### config.mk
export PLATFORM = ihp-sg13g2
export DESIGN_NAME = peak_result_reader
export DESIGN_NICKNAME = d
export VERILOG_FILES = /design/src/rtl/peak_result_reader.sv
export SDC_FILE = /design/constraint.sdc
export NUM_CORES = 1
export LEC_CHECK = 0
export ABC_AREA = 1
export BUFFER_PORTS_ARGS = -buffer_cell sg13g2_buf_1
export CAP_MARGIN = 20
export CORE_MARGIN = 20
export CORE_UTILIZATION = 55
export CTS_CLUSTER_DIAMETER = 60
export DETAILED_ROUTE_END_ITERATION = 12
export PLACE_DENSITY_LB_ADDON = 0.08
export SKIP_CTS_REPAIR_TIMING = 1
export SYNTH_ARGS = -nofsm -noshare
export SYNTH_HDL_FRONTEND = slang
export SYNTH_SLANG_ARGS = --single-unit
### constraint.sdc
create_clock -name clk -period 2.34 [get_ports clk]
set_clock_uncertainty 0.05 [all_clocks]
set_input_delay 0.351 -clock clk [delete_from_list [all_inputs] [get_ports clk]]
set_output_delay 0.351 -clock clk [all_outputs]
set_load 0.005 [all_outputs]
### src/rtl/peak_result_reader.sv
// peak_result_reader: captures the packed per-pixel peak-result word on the
// frame-done strobe and streams it one pixel per valid/ready transfer.
// One extra frame can be queued while the current one drains.
// Optional build macro PEAK_READER_CHECKSUM_EN appends an XOR trailer word
// (out_pixel = PIXELS) after the last pixel and moves out_last onto it.
module peak_result_reader #(
  parameter int NP     = 16,
  parameter int PIXELS = 4,
  parameter int PW     = 3
) (
  input  logic                 clk,
  input  logic                 res,
  input  logic                 frame_done,
  input  logic [NP*PIXELS-1:0] result,
  output logic                 out_valid,
  input  logic                 out_ready,
  output logic [NP-1:0]        out_data,
  output logic [PW-1:0]        out_pixel,
  output logic                 out_last,
  output logic                 busy,
  output logic                 overrun
);

  typedef enum logic {IDLE, STREAM} state_t;

`ifdef PEAK_READER_CHECKSUM_EN
  localparam int LAST = PIXELS;
`else
  localparam int LAST = PIXELS - 1;
`endif
  localparam logic [PW-1:0] LAST_IDX = PW'(LAST);

  state_t               state_q, state_d;
  logic [PW-1:0]        idx_q, idx_d;
  logic [NP*PIXELS-1:0] shadow_q, shadow_d;
  logic [NP*PIXELS-1:0] pend_q, pend_d;
  logic                 pend_full_q, pend_full_d;
  logic                 overrun_q, overrun_d;

  logic accept;
  logic last_accept;

  // Select pixel word i from a packed frame; out-of-range indices give zero.
  function automatic logic [NP-1:0] pick_word(input logic [NP*PIXELS-1:0] w,
                                              input logic [PW-1:0] i);
    logic [NP-1:0] r;
    r = '0;
    for (int k = 0; k < PIXELS; k++) begin
      if (i == PW'(k)) r = w[k*NP +: NP];
    end
    return r;
  endfunction

  // XOR of every pixel word in a packed frame.
  function automatic logic [NP-1:0] xor_words(input logic [NP*PIXELS-1:0] w);
    logic [NP-1:0] r;
    r = '0;
    for (int k = 0; k < PIXELS; k++) begin
      r = r ^ w[k*NP +: NP];
    end
    return r;
  endfunction

  // Output view of the shadow frame at the current index.
  always_comb begin
    out_valid = (state_q == STREAM);
    out_pixel = idx_q;
    out_last  = out_valid && (idx_q == LAST_IDX);
    out_data  = pick_word(shadow_q, idx_q);
`ifdef PEAK_READER_CHECKSUM_EN
    if (idx_q == PW'(PIXELS)) out_data = xor_words(shadow_q);
`endif
    busy      = (state_q == STREAM) || pend_full_q;
    overrun   = overrun_q;
  end

  assign accept      = out_valid && out_ready;
  assign last_accept = accept && (idx_q == LAST_IDX);

  // Next-state: frame capture, index advance, pending queue and overrun.
  always_comb begin
    state_d     = state_q;
    idx_d       = idx_q;
    shadow_d    = shadow_q;
    pend_d      = pend_q;
    pend_full_d = pend_full_q;
    overrun_d   = overrun_q;
    unique case (state_q)
      IDLE: begin
        if (frame_done) begin
          shadow_d = result;
          idx_d    = '0;
          state_d  = STREAM;
        end
      end
      STREAM: begin
        if (last_accept) begin
          idx_d = '0;
          if (pend_full_q) begin
            // Queued frame moves up; a simultaneous strobe refills the queue.
            shadow_d = pend_q;
            if (frame_done) pend_d = result;
            else            pend_full_d = 1'b0;
          end else if (frame_done) begin
            shadow_d = result;
          end else begin
            state_d = IDLE;
          end
        end else begin
          if (accept) idx_d = idx_q + PW'(1);
          if (frame_done) begin
            if (!pend_full_q) begin
              pend_d      = result;
              pend_full_d = 1'b1;
            end else begin
              overrun_d = 1'b1;
            end
          end
        end
      end
      default: state_d = IDLE;
    endcase
  end

  // State and storage registers; reset empties both frame buffers.
  always_ff @(posedge clk) begin
    if (res) begin
      state_q     <= IDLE;
      idx_q       <= '0;
      shadow_q    <= '0;
      pend_q      <= '0;
      pend_full_q <= 1'b0;
      overrun_q   <= 1'b0;
    end else begin
      state_q     <= state_d;
      idx_q       <= idx_d;
      shadow_q    <= shadow_d;
      pend_q      <= pend_d;
      pend_full_q <= pend_full_d;
      overrun_q   <= overrun_d;
    end
  end

endmodule

## Yosys cells after proc, flatten, opt, wreduce, memory -nomap -nowiden

Cells that the tools add are included.

| storage, ports and cells | value |
|---|---|
| input port bits | 68 |
| logic and storage cells | 52 |
| register bits after elaboration | 134 |
| output and inout port bits | 23 |

| cells by class | value |
|---|---|
| mux-type cells | 24 |
| reductions and logical operators | 10 |
| bitwise logic cells | 2 |
| eq/ne operators | 9 |
| add/sub/neg operators | 1 |

Operator list:

| kind | number |
|---|---|
| $mux W64 | 8 |
| $pmux W64 S2 | 1 |
| $mux W16 | 4 |
| $mux W3 | 3 |
| $eq A3 B2 Y1 const B | 2 |
| $mux W1 | 6 |
| $ne A2 B2 Y1 const B | 3 |
| $pmux W3 S2 | 1 |
| $reduce_and A5 Y1 | 1 |
| $ne A2 B1 Y1 const B | 2 |
| $reduce_and A2 Y1 | 2 |
| $reduce_and A4 Y1 | 1 |
| $add A3 B1 Y3 const B | 1 |
| $eq A3 B1 Y1 const B | 1 |
| $logic_and A1 B1 Y1 | 3 |
| $logic_not A3 Y1 | 1 |
| $ne A3 B1 Y1 const B | 1 |
| $not A1 Y1 | 2 |
| $pmux W1 S2 | 1 |
| $reduce_bool A2 Y1 | 1 |
| $logic_or A1 B1 Y1 | 1 |

## Depth between registers and ports, before layout

Gate-level depths: netlist of run 1.

| logic depth | value |
|---|---|
| depth after elaboration | 5 |
| mapped depth | 12 |
| gate-level depth less buffers | 8 |

## Worst setup path after synthesis of run 1

No wires, ideal clock.

| timing | value |
|---|---|
| kind | reg2out |
| start point | reg idx_q[0] (netlist: out_pixel[0]) |
| end point | out out_data[10] |
| required time | 1.939 ns |
| slack | 1.114 ns |
| cell stages (with the launch flop) | 8 |
| path buffers | 3 |
| data arrival time | 0.825 ns |
| path through | dfrbpq_1 buf_8 inv_1 and3_1 buf_1 buf_1 a22oi_1 nand2_1 |

| on the way | value |
|---|---|
| longest elaborated chain between the ends | 5 |
| elaborated cells between the ends (all ways) | 8 |
| those cells by class | eq/ne: 3; mux: 4; reduce/logical: 1 |

RTL lines:

| element | line | source |
|---|---|---|
| start, declared | 34 | `logic [PW-1:0] idx_q, idx_d;` |
| start signal, assigned | 136 | `idx_q <= idx_d;` |
| $logic_not A3 Y1 | 49 | `if (i == PW'(k)) r = w[k*NP +: NP];` |
| $mux W16 (3 in series) | 49 |  |
| $mux W16 (*) | 49 |  |
| end, declared | 17 | `output logic [NP-1:0] out_data,` |

Mark *: on every way between the ends. The rest lies on a longest branch, timed or not.

## Final worst setup path of run 1

| timing | value |
|---|---|
| start point | reg idx_q[1] (netlist: out_pixel[1]) |
| end point | out out_data[14] |

The elaborated chain is that of the path after synthesis.

==> results.toml, run 1 <==
[placed_design]
placed_cell_area_um2 = 15400
place_ws_ns = 0.499
dp_hpwl_um = 22400
portBuffers = 90
gp_congestion = 0.514

[detailed_routing]
wl_um = 28600
wl_per_cell_um = 21.5
drt_pass1_iterations = 5
detail_route.wirelength.metal2_um = 15000
drc = 0
num_vias = 7045
drtIter0Drc = 383
metal4_length_um = 780
routed_via_density = 5.30
antenna_left = 0
dr_wl_metal3_um = 12700

[cells_and_area]
ff_latch_area_um2 = 6560
drive_gt1_share_pct = 4.89
area_growth_pct = 22.7
num-nets-final = 1393
multi_input_area_um2 = 5210
diodes = 0
final_area_um2 = 16900
fillerInstances = 1270

[global_routing]
grt_max_degree = 17
overflow = 0
antenna_found_initial = 0
grt_pass1_vias = 7208
grt_pass1_wl_um = 45200
track_usage_pct = 9.84

[synthesis]
ys_ff_latch = 134
synth-main-ff-cell = "dfrbpq_1"
yosysTopAreaCellShare_pct = 47.6
syn_inst = 1011
synth_common_cells = "inv_1 (201), nand2_1 (149), dfrbpq_1 (134)"
yosys_warnings = 1
seq_area_frac_synth_pct = 47.6
synth_area_um2 = 13800
ys_top_cells_by_area = "dfrbpq_1 (48%), nand3_1 (8.5%), o21ai_1 (8.5%)"
yosysTopAreaCell = "dfrbpq_1"
yosysMostFrequentCell = "inv_1"
synth_cell_types = 22
avgSynthCellArea_um2 = 13.6

[power_and_ir_drop]
finalPower_mw = 6.82
power_frac_clock_pct = 42.3
switching_share_pct = 18.5
p_comb_share_pct = 8.3
p_leak_nw = 558
power_density_nw_per_um2 = 403
p_seq_share_pct = 49.4
p_switching_mw = 1.26
irDropWorstVdd_mv = 9.60
internal_power_mw = 5.56

[floorplanning]
initial_core_util_pct = 56.4
rows = 41
core_um2 = 24500
fp.dieH_um = 198
ios = 91
die_area_um2 = 39400
well_tap_count = 0
die_x_um = 198

[run_status]
violations = "fanout limit"
status = "complete, but fails checks"

[clocking]
cts_sinks = 134
cts_tree = "built"
clk_pin_slew_ns = 0.02
ctsHtreeMaxLevel = 5
cts_inserted_buffers = 49
clock_latency_ns = 0.36
cts-root-buf = "buf_8"
clockBufferDepth = 3

[timing]
worst_pin_slew_ns = 0.301
setup_ws_ns = 0.358
slew_viol_final = 0
hold_viol = 0
drv_fanout = 1
final.period_utilization_pct = 84.7
slew_headroom_pct = 88.0
timing.fmax_mhz = 504
rsz0062_at_grt = "no"
tns_ns = 0
timing.final.crit_period_ns = 1.98
finalSetupViolCount = 0

[setup_path]
cp-end-kind = "output pin"
crit_chain = "nand2_2, nor2b_2, buf_1, buf_1, a22oi_1, nand2_1, buf_1"
cp_data_arrival_time_ns = 1.58
required_ns = 1.94
crit_family = "buffers and inverters"
slowest_stage = "dfrbpq_1"
crit_buf_inv = 3
slowest_delay_ns = 0.26
cp_max_fo = 7
worst_setup_path_start_kind = "flop"
critical_path.most_common_cell = "buf_1"
crit_type = "reg -> out"

[hold_path]
min_path_type = "in -> reg"

[run]
drv_cap = 0
## cell usage in the layout, fill, tap and decap left out, types with 64 or more instances in the layout
master    count
nand2_1     149
o21ai_1     129
buf_1       204
tiehi       134
nor2b_1      64
a21oi_1      70
inv_1       207
dfrbpq_1    134
nand3_1     129
## registers in the layout, indices dropped and copies added (netlist names)
name	cells
pend_q	64
shadow_q	64
out_pixel	3
out_valid	1
overrun	1
pend_full_q	1
## layout make-up
class                           count  share of cell area, %
Multi-Input combinational cell    594                   30.8
Inverter                          201                   6.47
Clock buffer                       49                   8.89
Timing Repair Buffer              211                   9.16
Clock inverter                      6                  0.193
Tie cell                          134                   5.75
Sequential cell                   134                   38.8
## logic make-up (layout without fill, tap and decap cells)
logic type      count (synthesis)  count (layout)  share of synthesized area [%]
buf+inv                       282             467                           14.6
other cells                     1             134                         0.0526
flops                         134             134                           47.6
compound gates                233             233                           15.8
simple gates                  361             361                           21.9
## per-layer routing
metal	part of all wire, %	vias to the layer above	global-route usage [%]
Metal4	2.7	9	0
Metal3	44	146	15.7
Metal5	0.19	-	0
Metal2	53	3077	24.7
Metal1	-	3813	-
## through the flow
stage	util, %	hold slack (ns)	cells
floorplan	-	0.216	1144
finish	69.1	0.162	1329
global route	69.1	0.153	1329
detailed placement	62.9	0.230	1274
CTS	69.1	0.147	1329
global placement	62.9	0.226	1274
## final timing paths
path,from,to,slack [ns],depth (start not counted)
worst max-delay path,out_pixel[1],out_data[14],0.36,7
worst min-delay path,res,overrun,0.16,2
worst max register to register,out_pixel[1],shadow_q[30],0.56,10
worst min register to register,shadow_q[19],shadow_q[19],0.24,2
## power by group through the flow
stage	clock network, mW	logic, mW	registers [mW]
detailed placement	0	0.558	3.39
global placement	0	0.551	3.38
finish	2.89	0.567	3.36
CTS	2.90	0.564	3.36
floorplan	0	0.420	3.36
global route	3.02	0.643	3.37
No activity file was read; power rests on OpenSTA's default activity.
==> inputs of run 2 (changes only) <==
==> constraint.sdc (replaced) <==
create_clock -name clk -period 1.96 [get_ports clk]
set_clock_uncertainty 0.05 [all_clocks]
set_input_delay 0.294 -clock clk [delete_from_list [all_inputs] [get_ports clk]]
set_output_delay 0.294 -clock clk [all_outputs]
set_load 0.005 [all_outputs]
==> results.toml, run 2 (synthesis results as in run 1) <==
[timing]
hold-worst-slack_ns = 0.115
tns_ns = 0
slew_viol_final = 0
final.period_utilization_pct = 92.1
hold_viol = 0
timing.fmax_mhz = 554
slew_headroom_pct = 88.1
rsz0062_at_grt = "no"
timing.final.crit_period_ns = 1.81
drv_fanout = 1
worst_pin_slew_ns = 0.299
setup_ws_ns = 0.154
finalSetupViolCount = 0

[detailed_routing]
wl_per_cell_um = 22.0
dr_wl_metal3_um = 13000
num_vias = 7150
wl_um = 29500
drtIter0Drc = 325
metal4_length_um = 1120
drt_pass1_iterations = 4
detail_route.wirelength.metal2_um = 15300
drc = 0
antenna_left = 0
top_layer = "Metal5"
routed_via_density = 5.35

[floorplanning]
initial_core_util_pct = 56.4
rows = 41
die_area_um2 = 39400
ios = 91
well_tap_count = 0
core_um2 = 24500
die_x_um = 198
fp.dieH_um = 198

[cells_and_area]
drive_gt1_share_pct = 5.98
fillerInstances = 1272
area_growth_pct = 23.9
multi_input_area_um2 = 5210
diodes = 0
finalNonFillerCells = 1337
ff_latch_area_um2 = 6560
final_common_cell = "inv_1"
final_util_pct = 69.8
num-nets-final = 1401
final_area_um2 = 17100
final_cell_mix = "inv_1 (207), buf_1 (197), nand2_1 (149), dfrbpq_1 (134), tiehi (134)"

[hold_path]
whs_path_depth = 2
worstHoldEndpoint = "out_pixel[1]"
min_path_type = "in -> reg"
hold_start = "res"

[global_routing]
grt_pass1_wl_um = 46500
track_usage_pct = 10.2
antenna_found_initial = 0
overflow = 0
grt_max_degree = 17
grt_pass1_vias = 7337

[setup_path]
r2r-end = "pend_q[5]"
cp_data_arrival_time_ns = 1.46
required_ns = 1.62
crit_type = "reg -> out"
ff2ff_path_depth = 9
cp_max_fo = 8
r2r_slack_ns = 0.24
cp-end-kind = "output pin"
rr_startpoint = "out_pixel[1]"
worst_setup_path_start_kind = "flop"

[run_status]
violations = "fanout limit"
status = "complete, but fails checks"

[clocking]
cts_inserted_buffers = 49
ctsHtreeMaxLevel = 5
clk_pin_slew_ns = 0.02
cts-root-buf = "buf_8"
cts_sinks = 134
clock_latency_ns = 0.37
clockBufferDepth = 3
cts_tree = "built"

[power_and_ir_drop]
power_frac_clock_pct = 42.2
power_density_nw_per_um2 = 477
internal_power_mw = 6.65
p_leak_nw = 548
p_switching_mw = 1.51
p_seq_share_pct = 49.3
p_comb_share_pct = 8.6
finalPower_mw = 8.16
switching_share_pct = 18.5
irDropWorstVdd_mv = 8.08

[run]
drv_cap = 0

[placed_design]
gp_congestion = 0.511
dp_cells = 1280
place_ws_ns = 0.207
placed_cell_area_um2 = 15500
portBuffers = 90
dp_hpwl_um = 23200
## run 2: changes by cell type in the layout (fill, tap and decap cells not counted)
| cell | previous run | this run |
|---|---|---|
| buf_1 | 204 | 197 |
| buf_2 | 6 | 13 |
| buf_4 | 1 | 5 |
| buf_8 | 33 | 37 |
## run 2: layout make-up
class / count / share of cell area [%]
Sequential cell: 134 / 38.4
Multi-Input combinational cell: 594 / 30.5
Timing Repair Buffer: 219 / 10.0
Clock buffer: 49 / 8.80
Inverter: 201 / 6.40
Tie cell: 134 / 5.69
Clock inverter: 6 / 0.191
## run 2: worst max-delay path by stage
stage | startpoint | slack (ns) | end | depth (start not counted)
floorplan | out_pixel[0] | 0.79 | out_data[10] | 7
global placement | out_pixel[1] | 0.26 | pend_q[10] | 9
detailed placement | out_pixel[1] | 0.21 | pend_q[11] | 9
CTS | out_pixel[1] | -0.01 | out_data[14] | 7
global route | out_pixel[1] | 0.01 | out_data[12] | 7
finish | out_pixel[1] | 0.15 | out_data[14] | 7
## run 2: worst max-delay path, stage by stage (launching register included)
cell and delay, ns:
dfrbpq_1 0.26, nand2_2 0.09, nor2b_2 0.14, buf_2 0.18
buf_2 0.15, a22oi_1 0.12, nand2_1 0.07, buf_1 0.09
## run 2: power by group through the flow
stage / Clock (mW) / Combinational [mW] / Sequential [mW]
2_1_floorplan: 0 / 0.501 / 4.02
3_3_place_gp: 0 / 0.675 / 4.04
3_5_place_dp: 0 / 0.686 / 4.05
4_1_cts: 3.46 / 0.694 / 4.02
5_1_grt: 3.60 / 0.791 / 4.03
6_report: 3.44 / 0.701 / 4.02
## run 2: metal layers
metal	GRT usage (%)	vias to the layer above
Metal2	25.8	3130
Metal4	0.136	2
Metal3	16.1	173
Metal1	-	3845
Metal5	0	-
==> inputs of run 3 (changes only) <==
--- a/config.mk
+++ b/config.mk
@@ -12,6 +12,8 @@
 export CORE_UTILIZATION = 55
 export CTS_CLUSTER_DIAMETER = 60
 export DETAILED_ROUTE_END_ITERATION = 12
+export GPL_ROUTABILITY_DRIVEN = 0
+export GPL_TIMING_DRIVEN = 0
 export PLACE_DENSITY_LB_ADDON = 0.08
 export SKIP_CTS_REPAIR_TIMING = 1
 export SYNTH_ARGS = -nofsm -noshare
==> results.toml, run 3 (synthesis results as in run 1) <==
[floorplanning]
initial_core_util_pct = 56.4
die_x_um = 198
core_um2 = 24500
ios = 91
fp.dieH_um = 198
die_area_um2 = 39400
well_tap_count = 0
rows = 41

[power_and_ir_drop]
power_density_nw_per_um2 = 470
irDropWorstVdd_mv = 7.19
p_leak_nw = 537

[timing]
tns_ns = 0
hold_viol = 0
setup_ws_ns = 0.102
slew_viol_final = 0
worst_pin_slew_ns = 0.297
finalSetupViolCount = 0
final.period_utilization_pct = 94.8
slew_headroom_pct = 88.2
hold-worst-slack_ns = 0.101
timing.final.crit_period_ns = 1.86
timing.fmax_mhz = 538
drv_fanout = 1
rsz0062_at_grt = "no"

[clocking]
cts-root-buf = "buf_8"
clockBufferDepth = 3
cts_tree = "built"
clk_pin_slew_ns = 0.02
clock_latency_ns = 0.37
ctsHtreeMaxLevel = 5
cts_inserted_buffers = 49
cts_sinks = 134

[detailed_routing]
num_vias = 7460
detail_route.wirelength.metal2_um = 16600
metal4_length_um = 1860
antenna_left = 0
drtIter0Drc = 557
drc = 0
drt_pass1_iterations = 4
top_layer = "Metal5"
routed_via_density = 5.46
wl_um = 32500
dr_wl_metal3_um = 13900
wl_per_cell_um = 23.8

[setup_path]
required_ns = 1.62
crit_type = "reg -> out"
cp_data_arrival_time_ns = 1.51
worst_setup_path_start_kind = "flop"
cp-end-kind = "output pin"
cp_max_fo = 8

[cells_and_area]
final_cell_mix = "inv_1 (207), buf_1 (197), nand2_1 (149), tiehi (134), dfrbpq_1 (133)"
final_area_um2 = 17600
diodes = 0
final_util_pct = 71.7
drive_gt1_share_pct = 8.19
final_common_cell = "inv_1"
area_growth_pct = 27.3
num-nets-final = 1431

[global_routing]
grt_pass1_wl_um = 49600
track_usage_pct = 11.2
overflow = 0
antenna_found_initial = 0
grt_pass1_vias = 7462
grt_max_degree = 17

[placed_design]
portBuffers = 88
placed_cell_area_um2 = 15900
place_ws_ns = -0.168
dp_hpwl_um = 25300

[run]
drv_cap = 0

[run_status]
status = "complete, but fails checks"
violations = "fanout limit"

[hold_path]
min_path_type = "in -> reg"
## run 3: metrics by stage
stage / total power, mW / instances
3_5_place_dp: 4.79 / 1307
3_3_place_gp: 4.73 / 1232
6_report: 8.25 / 1367
2_1_floorplan: 4.52 / 1144
5_1_grt: 8.49 / 1367
4_1_cts: 8.25 / 1362
## run 3: path summary, 6_finish.rpt
check                                     to         start  depth (start not counted)  slack [ns]
worst min-delay path            out_pixel[1]           res                          2        0.10
worst max register to register    pend_q[44]  out_pixel[1]                         15        0.19
worst min register to register   shadow_q[0]   shadow_q[0]                          2        0.24
worst max-delay path            out_data[14]  out_pixel[1]                         10        0.10
## run 3: critical path, cell delays in order (launching register included)
cell	delay, ns
dfrbpq_1	0.20
buf_8	0.09
nand2_2	0.06
nor2b_2	0.07
buf_8	0.09
buf_4	0.12
buf_2	0.11
buf_4	0.12
a22oi_1	0.11
nand2_1	0.09
buf_1	0.09
## run 3: metal layers
layer,global-route usage [%],vias up
Metal1,-,3891
Metal2,28.7,3302
Metal3,16.7,263
Metal4,0.591,4
Metal5,0.0889,-
## run 3: layout make-up
class | instances | area [um^2]
timing repair buffer | 169 | 1260
sequential | 134 | 6570
inverter | 201 | 1090
tie | 134 | 973
clock inverter | 6 | 32.7
buffer | 80 | 920
clock buffer | 49 | 1500
multi-input combinational | 594 | 5210
fill | 1221 | 6920
## run 3: power by group
part           internal, mW  switching, mW  total, mW
clock                  2.43           1.04       3.47
sequential             3.95         0.0625       4.02
combinational         0.309          0.459      0.768
